### src/rtl/ring_rr_arbiter.sv
// Round-robin arbiter with a one-hot rotating priority ring, bounded grant hold and pointer preset.
// state | meaning
// IDLE  | no grant; arbitrate on the next edge if any req is set
// GRANT | one requester owns the resource until release or hold limit
module ring_rr_arbiter #(
  parameter int N        = 4,
  parameter int MAX_HOLD = 8,
  parameter int HOLD_W   = 4
) (
  input  logic         clock,
  input  logic         reset,
  input  logic         mod,
  input  logic         load,
  input  logic [N-1:0] data,
  input  logic [N-1:0] req,
  output logic [N-1:0] grant,
  output logic         busy,
  output logic [N-1:0] ptr,
  output logic         timeout,
  output logic         load_err
);

  localparam int IDX_W = (N > 1) ? $clog2(N) : 1;
  localparam logic [N-1:0] ONE = {{(N-1){1'b0}}, 1'b1};

  typedef enum logic {IDLE, GRANT} state_t;

  state_t              state_q, state_d;
  logic [N-1:0]        grant_q, grant_d;
  logic [N-1:0]        ptr_q, ptr_d;
  logic [HOLD_W-1:0]   hold_q, hold_d;
  logic                timeout_q, timeout_d;
  logic                load_err_q, load_err_d;

  logic [IDX_W-1:0]    ptr_idx;
  logic [IDX_W-1:0]    cand;
  logic [IDX_W-1:0]    win_idx;
  logic                found;
  logic                data_ok;
  logic                req_g;
  logic [N-1:0]        grant_rot;

  // Walk the ring from the pointer in the mod direction; first set req wins.
  always_comb begin
    ptr_idx = '0;
    for (int i = 0; i < N; i++) begin
      if (ptr_q[i]) ptr_idx = IDX_W'(i);
    end
    cand    = '0;
    win_idx = '0;
    found   = 1'b0;
    for (int k = 0; k < N; k++) begin
      if (mod) cand = IDX_W'((int'(ptr_idx) + k) % N);
      else     cand = IDX_W'((int'(ptr_idx) + N - k) % N);
      if (!found && req[cand]) begin
        win_idx = cand;
        found   = 1'b1;
      end
    end
  end

  always_comb begin
    data_ok   = (data != '0) && ((data & (data - ONE)) == '0);
    req_g     = |(req & grant_q);
    grant_rot = mod ? {grant_q[N-2:0], grant_q[N-1]} : {grant_q[0], grant_q[N-1:1]};
  end

  always_comb begin
    state_d    = state_q;
    grant_d    = grant_q;
    ptr_d      = ptr_q;
    hold_d     = hold_q;
    timeout_d  = 1'b0;
    load_err_d = 1'b0;

    if (load) begin
      if (data_ok) ptr_d = data;
      else         load_err_d = 1'b1;
    end

    case (state_q)
      IDLE: begin
        if (found) begin
          grant_d = ONE << win_idx;
          hold_d  = HOLD_W'(MAX_HOLD - 1);
          state_d = GRANT;
        end
      end
      GRANT: begin
        // hold_q counts down the remaining grant cycles; zero means the limit is reached
        if (!req_g || hold_q == '0) begin
          grant_d   = '0;
          hold_d    = '0;
          state_d   = IDLE;
          ptr_d     = grant_rot;
          timeout_d = req_g;
        end else begin
          hold_d = hold_q - HOLD_W'(1);
        end
      end
      default: begin
        state_d = IDLE;
        grant_d = '0;
        hold_d  = '0;
      end
    endcase
  end

  always_ff @(posedge clock or negedge reset) begin
    if (!reset) begin
      state_q    <= IDLE;
      grant_q    <= '0;
      ptr_q      <= ONE;
      hold_q     <= '0;
      timeout_q  <= 1'b0;
      load_err_q <= 1'b0;
    end else begin
      state_q    <= state_d;
      grant_q    <= grant_d;
      ptr_q      <= ptr_d;
      hold_q     <= hold_d;
      timeout_q  <= timeout_d;
      load_err_q <= load_err_d;
    end
  end

  assign grant    = grant_q;
  assign busy     = (state_q == GRANT);
  assign ptr      = ptr_q;
  assign timeout  = timeout_q;
  assign load_err = load_err_q;

endmodule

### config.mk
export PLATFORM = ihp-sg13g2
export DESIGN_NAME = ring_rr_arbiter
export DESIGN_NICKNAME = d
export VERILOG_FILES = /design/src/rtl/ring_rr_arbiter.sv
export SDC_FILE = /design/constraint.sdc
export NUM_CORES = 1
export LEC_CHECK = 0
export BUFFER_PORTS_ARGS = -buffer_cell sg13g2_buf_1
export CAP_MARGIN = 20
export CORE_MARGIN = 20
export CORE_UTILIZATION = 51
export DETAILED_ROUTE_END_ITERATION = 10
export PLACE_DENSITY_LB_ADDON = 0.25
export REMOVE_ABC_BUFFERS = 1
export SYNTH_ARGS = -nofsm -noshare
export SYNTH_HDL_FRONTEND = slang
export SYNTH_SLANG_ARGS = --single-unit
### constraint.sdc
create_clock -name clock -period 1.15 [get_ports clock]
set_input_delay 0.23 -clock clock [delete_from_list [all_inputs] [get_ports clock]]
set_output_delay 0.23 -clock clock [all_outputs]
set_load 0.01 [all_outputs]
### ihp-sg13g2_excerpts/config.mk
# Excerpt of ihp-sg13g2/config.mk
# A value set with ?= is a default, which the design's own settings replace.
export DONT_USE_CELLS += \
sg13g2_lgcp_1 \
sg13g2_sighold \
sg13g2_slgcp_1 \
sg13g2_dfrbp_2
export IO_PLACER_V ?= Metal2
export IO_PLACER_H ?= Metal3
export CORE_MARGIN ?= 17.5
export PLACE_DENSITY ?= 0.65
export MIN_ROUTING_LAYER    ?= Metal2
export MAX_ROUTING_LAYER    ?= Metal5
### ihp-sg13g2_excerpts/tech.lef
# Excerpt of ihp-sg13g2/lef/sg13g2_tech.lef
LAYER Metal2
  TYPE ROUTING ;
  DIRECTION VERTICAL ;
  PITCH 0.48 ;
  WIDTH 0.20 ;
END Metal2
LAYER Metal3
  TYPE ROUTING ;
  DIRECTION HORIZONTAL ;
  PITCH 0.42 ;
  WIDTH 0.20 ;
END Metal3
LAYER Metal4
  TYPE ROUTING ;
  DIRECTION VERTICAL ;
  PITCH 0.48 ;
  WIDTH 0.20 ;
END Metal4
LAYER Metal5
  TYPE ROUTING ;
  DIRECTION HORIZONTAL ;
  PITCH 0.42 ;
  WIDTH 0.20 ;
END Metal5
# Excerpt of ihp-sg13g2/lef/sg13g2_stdcell.lef
SITE CoreSite
  CLASS CORE ;
  SIZE 0.48 BY 3.78 ;
END CoreSite
### ihp-sg13g2_excerpts/setRC.tcl
# Excerpt of ihp-sg13g2/setRC.tcl
# Resistance in kohm and capacitance in pF, per um of wire. Final timing uses extracted values instead.
set_layer_rc -layer Metal2 -resistance 2.53519E-03 -capacitance 1.69121E-04
set_layer_rc -layer Metal3 -resistance 1.54329E-03 -capacitance 1.82832E-04
set_layer_rc -layer Metal4 -resistance 6.31424E-04 -capacitance 1.66454E-04
set_layer_rc -layer Metal5 -resistance 6.84051E-04 -capacitance 8.57431E-05
set_wire_rc -signal -resistance 2.07259E-03 -capacitance 1.73072E-04
set_wire_rc -clock -resistance 2.48603E-03 -capacitance 1.44812E-04
### ihp-sg13g2_excerpts/cells.lib
/* An excerpt, not the whole library; the values are those that the flow read. Cells: for some kinds
   of gate, the type with the most total area after synthesis of run 1. Some cells of the worst
   setup path after synthesis of run 1 are included. Delay tables are given for some arcs of that
   path, cut to the rows and columns near its slews and loads. Of an arc's conditions, only those
   that set its delay on the path are kept. Other cells, attributes and tables are omitted. */
/* ihp-sg13g2/lib/sg13g2_stdcell_typ_1p20V_25C.lib */
library (sg13g2_stdcell_typ_1p20V_25C) {
  delay_model : table_lookup;
  capacitive_load_unit (1,pf);
  leakage_power_unit : "1pW";
  time_unit : "1ns";
  voltage_unit : "1V";
  input_threshold_pct_fall : 50;
  input_threshold_pct_rise : 50;
  nom_temperature : 25;
  nom_voltage : 1.2;
  output_threshold_pct_fall : 50;
  output_threshold_pct_rise : 50;
  slew_lower_threshold_pct_fall : 20;
  slew_lower_threshold_pct_rise : 20;
  slew_upper_threshold_pct_fall : 80;
  slew_upper_threshold_pct_rise : 80;
  operating_conditions (sg13g2_stdcell_typ_1p20V_25C) {
    process : 1;
    temperature : 25;
    voltage : 1.2;
  }
  lu_table_template (TIMING_DELAY_7x7ds1) {
    variable_1 : input_net_transition;
    variable_2 : total_output_net_capacitance;
  }
  cell (sg13g2_a21o_1) {
    area : 12.7008;
    pin (X) {
      direction : "output";
      function : "((A1*A2)+B1)";
      max_capacitance : 0.3;
      timing () {
        related_pin : "A1";
        timing_sense : positive_unate;
        timing_type : combinational;
        when : "!B1";
        cell_rise (TIMING_DELAY_7x7ds1) {
          index_1 ("0.0966, 0.174");
          index_2 ("0.001, 0.0234");
          values ( \
            "0.116643, 0.187459", \
            "0.142067, 0.214006" \
          );
        }
      }
      timing () {
        related_pin : "A2";
        timing_sense : positive_unate;
        timing_type : combinational;
        when : "!B1";
        cell_fall (TIMING_DELAY_7x7ds1) {
          index_1 ("0.0186, 0.0966");
          index_2 ("0.001, 0.0234, 0.039");
          values ( \
            "0.100553, 0.165033, 0.201213", \
            "0.131804, 0.196942, 0.23306" \
          );
        }
      }
    }
    pin (A1) {
      direction : "input";
      capacitance : 0.00271758;
    }
    pin (A2) {
      direction : "input";
      capacitance : 0.00280734;
    }
    pin (B1) {
      direction : "input";
      capacitance : 0.00263163;
    }
  }
  cell (sg13g2_buf_16) {
    area : 45.36;
    pin (X) {
      direction : "output";
      function : "A";
      max_capacitance : 4.8;
      timing () {
        related_pin : "A";
        timing_sense : positive_unate;
        timing_type : combinational;
        cell_rise (TIMING_DELAY_7x7ds1) {
          index_1 ("0.0966, 0.174, 0.3294");
          index_2 ("0.001, 0.3744");
          values ( \
            "0.09361, 0.168776", \
            "0.118026, 0.195208", \
            "0.153532, 0.234971" \
          );
        }
      }
    }
    pin (A) {
      direction : "input";
      capacitance : 0.0170499;
    }
  }
  cell (sg13g2_dfrbpq_1) {
    area : 48.9888;
    cell_leakage_power : 510.516;
    pin (Q) {
      direction : "output";
      function : "IQ";
      max_capacitance : 0.3;
      timing () {
        related_pin : "CLK";
        timing_sense : non_unate;
        timing_type : rising_edge;
        cell_rise (TIMING_DELAY_7x7ds1) {
          index_1 ("0.0186, 0.0966");
          index_2 ("0.001, 0.0234, 0.039");
          values ( \
            "0.156312, 0.221556, 0.264872", \
            "0.193883, 0.259702, 0.303134" \
          );
        }
      }
    }
    pin (CLK) {
      direction : "input";
      capacitance : 0.00276968;
    }
    pin (D) {
      direction : "input";
      capacitance : 0.00141962;
    }
    pin (RESET_B) {
      direction : "input";
      capacitance : 0.00508666;
    }
    ff (IQ,IQN) {
      clear : "RESET_B'";
      clocked_on : "CLK";
      next_state : "D";
    }
  }
  cell (sg13g2_mux2_1) {
    area : 18.144;
    cell_leakage_power : 246.339;
    pin (X) {
      direction : "output";
      function : "(!S*A0)+(S*A1)";
      max_capacitance : 0.3;
    }
    pin (A0) {
      direction : "input";
      capacitance : 0.00278055;
    }
    pin (A1) {
      direction : "input";
      capacitance : 0.00288461;
    }
    pin (S) {
      direction : "input";
      capacitance : 0.00505031;
    }
  }
  cell (sg13g2_nor2_1) {
    area : 7.2576;
    cell_leakage_power : 82.9235;
    pin (Y) {
      direction : "output";
      function : "!(A+B)";
      max_capacitance : 0.3;
    }
    pin (A) {
      direction : "input";
      capacitance : 0.00304068;
    }
    pin (B) {
      direction : "input";
      capacitance : 0.00291906;
    }
  }
  cell (sg13g2_nor2_2) {
    area : 10.8864;
    pin (Y) {
      direction : "output";
      function : "!(A+B)";
      max_capacitance : 0.3;
      timing () {
        related_pin : "B";
        timing_sense : negative_unate;
        timing_type : combinational;
        cell_fall (TIMING_DELAY_7x7ds1) {
          index_1 ("0.0186, 0.0966, 0.174");
          index_2 ("0.001, 0.0234");
          values ( \
            "0.0197571, 0.0476104", \
            "0.0386333, 0.0870498", \
            "0.0485818, 0.112864" \
          );
        }
      }
    }
    pin (A) {
      direction : "input";
      capacitance : 0.00580332;
    }
    pin (B) {
      direction : "input";
      capacitance : 0.00560432;
    }
  }
  cell (sg13g2_o21ai_1) {
    area : 9.072;
    cell_leakage_power : 126.64;
    pin (Y) {
      direction : "output";
      function : "!((A1+A2)*B1)";
      max_capacitance : 0.3;
    }
    pin (A1) {
      direction : "input";
      capacitance : 0.00337155;
    }
    pin (A2) {
      direction : "input";
      capacitance : 0.0033406;
    }
    pin (B1) {
      direction : "input";
      capacitance : 0.00320963;
    }
  }
  cell (sg13g2_or3_1) {
    area : 12.7008;
    pin (X) {
      direction : "output";
      function : "(A+B+C)";
      max_capacitance : 0.3;
      timing () {
        related_pin : "C";
        timing_sense : positive_unate;
        timing_type : combinational;
        cell_fall (TIMING_DELAY_7x7ds1) {
          index_1 ("0.0186, 0.0966");
          index_2 ("0.001, 0.0234, 0.039");
          values ( \
            "0.11264, 0.18736, 0.225768", \
            "0.141305, 0.216676, 0.254781" \
          );
        }
      }
    }
    pin (A) {
      direction : "input";
      capacitance : 0.00259423;
    }
    pin (B) {
      direction : "input";
      capacitance : 0.00252763;
    }
    pin (C) {
      direction : "input";
      capacitance : 0.00240308;
    }
  }
}
# Cells and area after synthesis of run 1, for the excerpt's cell types
[synth_cells_by_type]
columns = ["cell", "count", "total_area_um2"]
rows = [
  ["dfrbpq_1", 15, 734.8],
  ["mux2_1", 11, 199.6],
  ["o21ai_1", 15, 136.1],
  ["nor2_1", 13, 94.3],
  ["a21o_1", 7, 88.9],
  ["buf_16", 1, 45.4],
  ["or3_1", 2, 25.4],
  ["nor2_2", 1, 10.9],
  ["types not in the excerpt (24)", 76, 778.2],
  ["total", 141, 2113.6],
]

# Slew, load and delay along the worst setup path after synthesis of run 1
# Ideal clock, no wire load.
[synth_launch]
kind = "register to register"
launch_clock_arrival_ns = 0.0000
[synth_path_arcs]
columns = ["cell", "arc", "edge_in_out", "input_slew_ns", "fanout", "load_pF", "cell_delay_ns"]
rows = [
  ["dfrbpq_1", "CLK -> Q", "rise -> rise", 0.0000, 2, 0.0273, 0.2234],
  ["buf_16", "A -> X", "rise -> rise", 0.1189, 9, 0.0316, 0.1069],
  ["nor2_2", "B -> Y", "rise -> fall", 0.0266, 2, 0.0055, 0.0276],
  ["or3_1", "C -> X", "fall -> fall", 0.0223, 1, 0.0036, 0.1225],
  ["buf_4", "A -> X", "fall -> fall", 0.0360, 8, 0.0227, 0.0859],
  ["a21o_1", "A2 -> X", "fall -> fall", 0.0327, 1, 0.0028, 0.1113],
  ["a21o_1", "A2 -> X", "fall -> fall", 0.0270, 1, 0.0029, 0.1094],
  ["a22oi_1", "B1 -> Y", "fall -> rise", 0.0274, 4, 0.0124, 0.1278],
  ["a21o_1", "A1 -> X", "rise -> rise", 0.1423, 1, 0.0014, 0.1330],
]
[synth_capture]
arrival_time_ns = 1.0476
required_ns = 1.0325
setup_slack_ns = -0.0151

==> results.toml, run 1 <==
[drt]
vias_per_cell = 6.12
wl_metal4_um = 157
wl_metal2_um = 2310
drt-total-wl_um = 4430
wl_metal3_um = 1960
drc = 0
dr_total_vias = 1231
wire_per_inst_um = 22.0
ant_nets = 0
drt-pass1-iter-count = 4
drt_iter0_markers = 62

[yosys]
ys_types = 32
synthesis.area_um2 = 2110
yosys_warnings = 1
synth_area_per_cell_um2 = 15.0
ys_ff_latch = 15
seq_area_frac_synth = 0.348
netlist_instances = 141

[flow_run]
cap_violations = 0

[clock_network]
clk_latency_ns = 0.18
cts-root-buf = "buf_2"
clk_pin_slew_ns = 0.05
cts_tree = "built"
cts_buffer_depth = 2
clkSinkCount = 15
cts_made_buffers = 5
htreeDepth = 2
cts_hold_buffers = 0

[min_path]
hold_path_class = "input port to flip-flop"
min_to = "load_err$_DFF_PN0_"
min_path_cells = 2
min-delay-start = "load"

[die]
rows = 16
taps = 0
dieHeight_um = 104
dieArea_um2 = 10900
die_x_um = 104
io_pins = 23
core_area_um2 = 3860
initial_core_util = 0.547

[timing]
drv_fanout = 0
finalClockSkew_ns = 0.00547
timing.fmax_ghz = 0.834
rsz0062_at_grt = "yes"
worst_slack_ns = -0.0487
worstMarginPinSlew_ns = 0.282
setup_tns_ns = -0.145
setup_viol = 4
post-route-period-util = 1.04
timing_max_transition_violations_final = 0
hold_violations = 0
layout_min_cycle_time_ns = 1.20
max_slew_margin = 0.888

[power]
p_leak_nw = 95.7
ir_drop_mv = 8.00
power_density_nw_per_um2 = 946

[placed_design]
port_buffers = 22
dp_slack_ns = -0.108
dp_hpwl_um = 3520
gp_congestion = 0.534

[final_layout]
final_cell_mix = "buf_1 (54), o21ai_1 (15), nor2_1 (12), dfrbpq_1 (12)"
layout_commonest_cell = "buf_1"
drive_gt1_frac = 0.124
layout.nets = 214
num_antenna_cells = 0
num-fill-cells = 204
areaGrowthSynthToFinish_pct = 19.8

[grt]
grt_pass1_wl_um = 7160
grt_start_max_net_pins = 9
grtUsageTotal = 0.0585
first_global_vias = 1207
antenna_found_initial = 0
gr-total-overflow = 0

[setup_path]
reg2reg_slack_ns = -0.05
r2r-end = "grant[3]$_DFFE_PN0P_"
r2r_cells = 6
r2r_start = "ptr[1]$_DFF_PN0_"
worstSetupStartpointType = "flip-flop"
required_ns = 1.22
path_max_fanout = 5
crit_type = "flip-flop to flip-flop"
worstPathArrival_ns = 1.27
worstSetupEndpointType = "flip-flop"

[run_status]
violations = "setup timing"
status = "complete, but fails checks"
-- metal layers --
metal | up-vias | GRT usage | part of all wire
Metal5 | - | 0 | 0
Metal1 | 639 | - | -
Metal2 | 558 | 0.148 | 0.52
Metal4 | 0 | 0.00181 | 0.035
Metal3 | 34 | 0.0921 | 0.44
-- registers in the layout, indices dropped and copies added (netlist names) --
signal,flops
load_err,1
ptr,4
grant,4
timeout,1
hold_q,4
busy,1
-- through the flow --
stage / area [um^2] / hold WS [ns] / total power [W] / cells / utilization
2_1_floorplan: 1980 / 0.256 / 0.00175 / 133 / -
3_3_place_gp: 2410 / 0.269 / 0.00208 / 190 / 0.625
3_5_place_dp: 2410 / 0.267 / 0.00212 / 190 / 0.625
4_1_cts: 2490 / 0.202 / 0.00236 / 197 / 0.645
5_1_grt: 2530 / 0.194 / 0.00255 / 201 / 0.656
6_report: 2530 / 0.212 / 0.00240 / 201 / 0.656
-- final cells by class --
| type | count | area [um^2] | share of cell area |
|---|---|---|---|
| flip-flops and latches | 15 | 740 | 0.292 |
| repair buffers | 62 | 484 | 0.191 |
| clock inverters | 1 | 5.44 | 0.00215 |
| multi-input cells | 110 | 1210 | 0.479 |
| clock buffers | 5 | 45.4 | 0.0179 |
| inverters | 8 | 45.4 | 0.0179 |
-- logic make-up (layout without fill, tap and decap cells) --
logic type	Yosys count	in the layout	synth area share
buffers and inverters	16	76	0.0833
DFF	15	15	0.348
muxes	14	14	0.123
AOI/OAI and AO/OA	37	37	0.185
and+or+nand+nor	58	58	0.254
xor gates and xnor gates	1	1	0.00687
-- critical path: stages, from the launching register on --
cell	delay (ns)
dfrbpq_2	0.22
mux2_2	0.19
or2_1	0.10
a22oi_1	0.13
nand3_1	0.11
a22oi_1	0.19
a21o_1	0.15
-- report_power, final --
part	switching (W)	internal [W]	total, W
combinational	0.000582	0.000547	0.00113
clock	0.000113	0.0000884	0.000202
sequential	0.0000962	0.000970	0.00107
total	0.000791	0.00161	0.00240
-- synth_stat cells (all sizes together) --
master | instances | area share
buf | 8 | 0.062
inv | 8 | 0.021
mux2 | 14 | 0.12
nor2b | 7 | 0.032
nor3 | 3 | 0.013
and4 | 1 | 0.0069
nand2 | 5 | 0.017
or2 | 3 | 0.013
nand4 | 1 | 0.0052
a221oi | 4 | 0.027
xor2 | 1 | 0.0069
nor2 | 14 | 0.050
or3 | 2 | 0.012
a21o | 7 | 0.042
o21ai | 15 | 0.064
dfrbpq | 15 | 0.35
nand2b | 4 | 0.017
and3 | 2 | 0.012
nand3b | 3 | 0.018
nor4 | 3 | 0.015
nand3 | 8 | 0.034
a21oi | 6 | 0.026
a22oi | 5 | 0.026
and2 | 2 | 0.0086
-- worst max-delay path by stage --
stage                                end  slack, ns  depth (start not counted)              from
floorplan           grant[1]$_DFFE_PN0P_      -0.06                          6  ptr[2]$_DFF_PN0_
global placement    grant[1]$_DFFE_PN0P_       -0.1                          6               mod
detailed placement  grant[1]$_DFFE_PN0P_      -0.11                          6               mod
CTS                 grant[1]$_DFFE_PN0P_      -0.03                          6  ptr[1]$_DFF_PN0_
global route        grant[3]$_DFFE_PN0P_      -0.09                          7  ptr[1]$_DFF_PN0_
finish              grant[3]$_DFFE_PN0P_      -0.05                          6  ptr[1]$_DFF_PN0_
-- repair_timing --
item,CTS,global route
pin swaps,3,5
gates resized for setup,5,5
setup endpoints to repair,4,4
hold endpoints to repair,0,0
setup buffers,1,4
Power figures use the tool's default switching activity.
==> run 2, diff against run 1 <==
CTS_BUF_LIST = sg13g2_buf_8   (was default)
GPL_TIMING_DRIVEN = 0   (was default)
==> run 2 against run 1 <==
  * The run still ends with setup timing unresolved
  * Clock power increased by 130%
  * Combinational power increased by 14%
  * Sequential power about the same
  * First-iteration DRC count increased by 77%
  * Total power increased by 18%
  * Largest cell class unchanged
==> results.toml, run 2 (synthesized netlist as in run 1, its figures left out) <==
[clock_network]
cts_tree = "built"
cts_buffer_depth = 2
clk_pin_slew_ns = 0.02
clk_latency_ns = 0.14
cts-root-buf = "buf_8"
cts_made_buffers = 5
htreeDepth = 2
clkSinkCount = 15

[timing]
setup_tns_ns = -0.461
setup_viol = 4
max_slew_margin = 0.902
worst_slack_ns = -0.129
timing_max_transition_violations_final = 0
timing.fmax_ghz = 0.782
rsz0062_at_grt = "yes"
finalClockSkew_ns = 0.00132
drv_fanout = 0
post-route-period-util = 1.11
worstMarginPinSlew_ns = 0.246
layout_min_cycle_time_ns = 1.28
hold_violations = 0

[power]
switchingPower_w = 0.000883
ir_drop_mv = 7.76
power_density_nw_per_um2 = 1040
p_leak_nw = 91.5
combPwrFrac = 0.454
cellInternalPower_w = 0.00196
p_clk_frac = 0.165
seqPwrFrac = 0.381
swShare = 0.311

[final_layout]
num_antenna_cells = 0
areaGrowthSynthToFinish_pct = 28.7
layout_commonest_cell = "buf_1"
fin_util = 0.704
num-fill-cells = 180
final_cell_mix = "buf_1 (41), o21ai_1 (15), nor2_1 (13)"
layout.nets = 208
finalNonFillerCells = 195
drive_gt1_frac = 0.210

[die]
initial_core_util = 0.547
die_x_um = 104
core_area_um2 = 3860
rows = 16
taps = 0
dieHeight_um = 104
dieArea_um2 = 10900
io_pins = 23

[setup_path]
path_max_fanout = 8
required_ns = 1.16
worstSetupEndpointType = "flip-flop"
worstPathArrival_ns = 1.29
crit_type = "flip-flop to flip-flop"
worstSetupStartpointType = "flip-flop"

[drt]
vias_per_cell = 6.39
dr_total_vias = 1246
drt_iter0_markers = 110
drt-pass1-iter-count = 4
wire_per_inst_um = 24.2
drt-total-wl_um = 4720
drc = 0
ant_nets = 0

[run_status]
status = "complete, but fails checks"
violations = "setup timing"

[flow_run]
cap_violations = 0

[min_path]
hold_path_class = "input port to flip-flop"

[grt]
grt_start_max_net_pins = 9
grtUsageTotal = 0.0621
gr-total-overflow = 0
first_global_vias = 1156
antenna_found_initial = 0
grt_pass1_wl_um = 7390

[placed_design]
gp_congestion = 0.529
port_buffers = 22
dp.cells = 167
dp_hpwl_um = 3280
## run 2: cell types whose count changed in the layout (fill, tap and decap cells not counted), sizes merged
cell | previous run | this run
buf | 67 | 61
## run 2: routing by layer
| layer | up-vias | wire length [um] | GRT usage |
|---|---|---|---|
| Metal5 | - | 0 | 0 |
| Metal4 | 0 | 206 | 0.00136 |
| Metal2 | 570 | 2500 | 0.165 |
| Metal3 | 50 | 2010 | 0.0918 |
| Metal1 | 626 | - | - |
## run 2: cell type report
cell class | count | area, um^2 | area share
clock buffer | 5 | 118 | 0.0434
clock inverter | 1 | 5.44 | 0.00200
inverter | 8 | 45.4 | 0.0167
multi-input combinational | 110 | 1250 | 0.458
sequential | 15 | 748 | 0.275
timing repair buffer | 56 | 557 | 0.205
## run 2: worst paths after layout
check                                             end  depth (start not counted)  slack [ns]                  start
worst max-delay path             grant[2]$_DFFE_PN0P_                          9       -0.13       ptr[2]$_DFF_PN0_
worst min-delay path               load_err$_DFF_PN0_                          2        0.26                   load
worst max register to register   grant[2]$_DFFE_PN0P_                          9       -0.13       ptr[2]$_DFF_PN0_
worst min register to register  hold_q[3]$_DFFE_PN0P_                          1        0.28  hold_q[3]$_DFFE_PN0P_
max in group asynchronous        grant[0]$_DFFE_PN0P_                          2        0.60                  reset
min in group asynchronous        grant[2]$_DFFE_PN0P_                          2        0.50                  reset
## run 2: timing repair
| action | in CTS | in global routing |
|---|---|---|
| setup buffers | 14 | 10 |
| gates resized for setup | 22 | 21 |
| pin swaps | 14 | 10 |
| hold buffers | 0 | 0 |
| setup endpoints to repair | 12 | 12 |
## run 2: power by group through the flow
stage | registers, W | clock network, W | logic (W)
global placement | 0.00111 | 0 | 0.000854
CTS | 0.00107 | 0.000472 | 0.00116
detailed placement | 0.00107 | 0 | 0.000968
global route | 0.00110 | 0.000495 | 0.00141
finish | 0.00108 | 0.000468 | 0.00129
floorplan | 0.00110 | 0 | 0.000644
## run 2: critical path: stages (launching register included)
cell	delay [ns]
dfrbpq_2	0.19
buf_8	0.09
nor2_2	0.07
o21ai_1	0.07
buf_2	0.12
buf_1	0.08
a221oi_1	0.21
a21o_1	0.15
o21ai_1	0.08
o21ai_1	0.09
## run 2: through the flow
step,setup WS (ns),hold slack (ns),area [um^2],power [W]
final,-0.129,0.260,2720,0.00284
after global routing,-0.190,0.266,2720,0.00300
after CTS,-0.0757,0.247,2550,0.00271
after detailed placement,-0.454,0.271,2230,0.00204
after global placement,-0.257,0.269,2140,0.00197
after floorplan,-0.0638,0.256,1980,0.00175
==> run 3, diff against run 2 <==
CORE_UTILIZATION = 50   (was 51)
==> run 3 against run 2 <==
  * The run still ends with setup timing unresolved
  * Clock skew up 0.00099 ns
  * Total power down 3.6%
  * Count of clock-buffer cells in the layout unchanged
  * Via count down 2.4%
  * Clock power up 1%
  * Final area down 3.5%
  * Critical path depth down 1
  * Flip-flop and latch count unchanged
  * Utilization down 3.5 points
  * Sequential power about the same
  * Highest routed layer unchanged
==> results.toml, run 3 (synthesized netlist as in run 1, its figures left out) <==
[timing]
hold_violations = 0
layout_min_cycle_time_ns = 1.23
finalClockSkew_ns = 0.00231
whs_ns = 0.262
worst_slack_ns = -0.0810
rsz0062_at_grt = "yes"
setup_viol = 4
worstMarginPinSlew_ns = 0.241
timing.fmax_ghz = 0.812
drv_fanout = 0
timing_max_transition_violations_final = 0
max_slew_margin = 0.904
post-route-period-util = 1.07

[placed_design]
gp_congestion = 0.487
port_buffers = 22
dp_hpwl_um = 3390

[clock_network]
cts_hold_buffers = 0
clk_latency_ns = 0.14
cts-root-buf = "buf_8"
clkSinkCount = 15
clk_pin_slew_ns = 0.02
cts_buffer_depth = 2
htreeDepth = 2
cts_tree = "built"
cts_made_buffers = 5

[setup_path]
r2r-end = "grant[0]$_DFFE_PN0P_"
worstSetupEndpointType = "flip-flop"
critPathBufInv = 3
r2r_cells = 8
path_cells = "buf_8 -> buf_16 -> or3_2 -> buf_1 -> a22oi_1 -> or3_1 -> nand3_1 -> o21ai_1"
crit_start = "ptr[3]$_DFF_PN0_"
reg2reg_slack_ns = -0.08
crit_type = "flip-flop to flip-flop"
path_max_fanout = 8
required_ns = 1.15
worstSetupStartpointType = "flip-flop"
r2r_start = "ptr[3]$_DFF_PN0_"
crit_family = "simple AND/OR/NAND/NOR gates"
critPathMaxStageDelay_ns = 0.22
worstPathArrival_ns = 1.23
slowest_stage = "or3_2"

[power]
ir_drop_mv = 8.32
power_density_nw_per_um2 = 1040
p_leak_nw = 99.0

[drt]
drc = 0
drt-pass1-iter-count = 4
wire_per_inst_um = 23.9
drt_iter0_markers = 79
dr_total_vias = 1216
vias_per_cell = 6.47
ant_nets = 0
drt-total-wl_um = 4490

[die]
dieArea_um2 = 11000
initial_core_util = 0.539
core_area_um2 = 3920
rows = 16
dieHeight_um = 105
io_pins = 23
taps = 0
die_x_um = 105

[run_status]
status = "complete, but fails checks"
violations = "setup timing"

[min_path]
min_path_cells = 2
min_to = "load_err$_DFF_PN0_"
min-delay-start = "load"
hold_path_class = "input port to flip-flop"

[final_layout]
final_cell_mix = "buf_1 (36), o21ai_1 (15), nor2_1 (13)"
fin_util = 0.669
drive_gt1_frac = 0.170
layout.nets = 201
areaGrowthSynthToFinish_pct = 24.1
num_antenna_cells = 0
layout_commonest_cell = "buf_1"

[grt]
grt_start_max_net_pins = 9
antenna_found_initial = 0
grtUsageTotal = 0.0600
grt_pass1_wl_um = 7290
first_global_vias = 1168
gr-total-overflow = 0

[flow_run]
cap_violations = 0
-- run 3: through the flow --
step	worst slack [ns]	cell area, um^2	instances	power [W]	setup TNS, ns
final	-0.0810	2620	188	0.00274	-0.272
after global routing	-0.145	2620	188	0.00289	-0.552
after CTS	-0.0818	2520	182	0.00269	-0.227
after detailed placement	-0.398	2230	167	0.00203	-3.81
after global placement	-0.257	2140	155	0.00197	-2.77
after floorplan	-0.0638	1980	133	0.00175	-0.202
-- run 3: cell type report --
| class | count | area (um^2) |
|---|---|---|
| fill | 199 | 1300 |
| multi-input combinational | 110 | 1220 |
| sequential | 15 | 742 |
| timing repair buffer | 49 | 488 |
| clock buffer | 5 | 118 |
| inverter | 8 | 45.4 |
| clock inverter | 1 | 5.44 |
-- run 3: power breakdown --
| group | internal [W] | switching [W] |
|---|---|---|
| combinational | 0.000598 | 0.000589 |
| clock | 0.000322 | 0.000152 |
| sequential | 0.000976 | 0.000101 |
| total | 0.00190 | 0.000842 |
-- run 3: worst reg2reg max path: cells and delay by family (launching register included) --
| family | cells | stage delay [ns] |
|---|---|---|
| AOI/OAI and AO/OA | 2 | 0.22 |
| DFF | 1 | 0.19 |
| and+or+nand+nor | 3 | 0.44 |
| buffers and inverters | 3 | 0.25 |
-- run 3: routing by layer --
metal   up-vias  wire [um]  share of wire  global-route usage
Metal1      612          -              -                   -
Metal5        -          0              0                   0
Metal4        0        189          0.042                   0
Metal2      567       2360           0.53               0.158
Metal3       37       1940           0.43              0.0910
-- run 3: worst max-delay path by stage --
| stage | endpoint | slack, ns | cells past startpoint |
|---|---|---|---|
| floorplan | grant[1]$_DFFE_PN0P_ | -0.06 | 6 |
| global placement | ptr[0]$_DFF_PN1_ | -0.26 | 6 |
| detailed placement | grant[3]$_DFFE_PN0P_ | -0.40 | 9 |
| CTS | grant[1]$_DFFE_PN0P_ | -0.08 | 7 |
| global route | grant[1]$_DFFE_PN0P_ | -0.15 | 8 |
| finish | grant[0]$_DFFE_PN0P_ | -0.08 | 8 |
-- run 3: timing repair --
action                     CTS  global route
setup buffers               11             7
pin swaps                   12             9
setup endpoints to repair   12            12
resized for setup           20            14
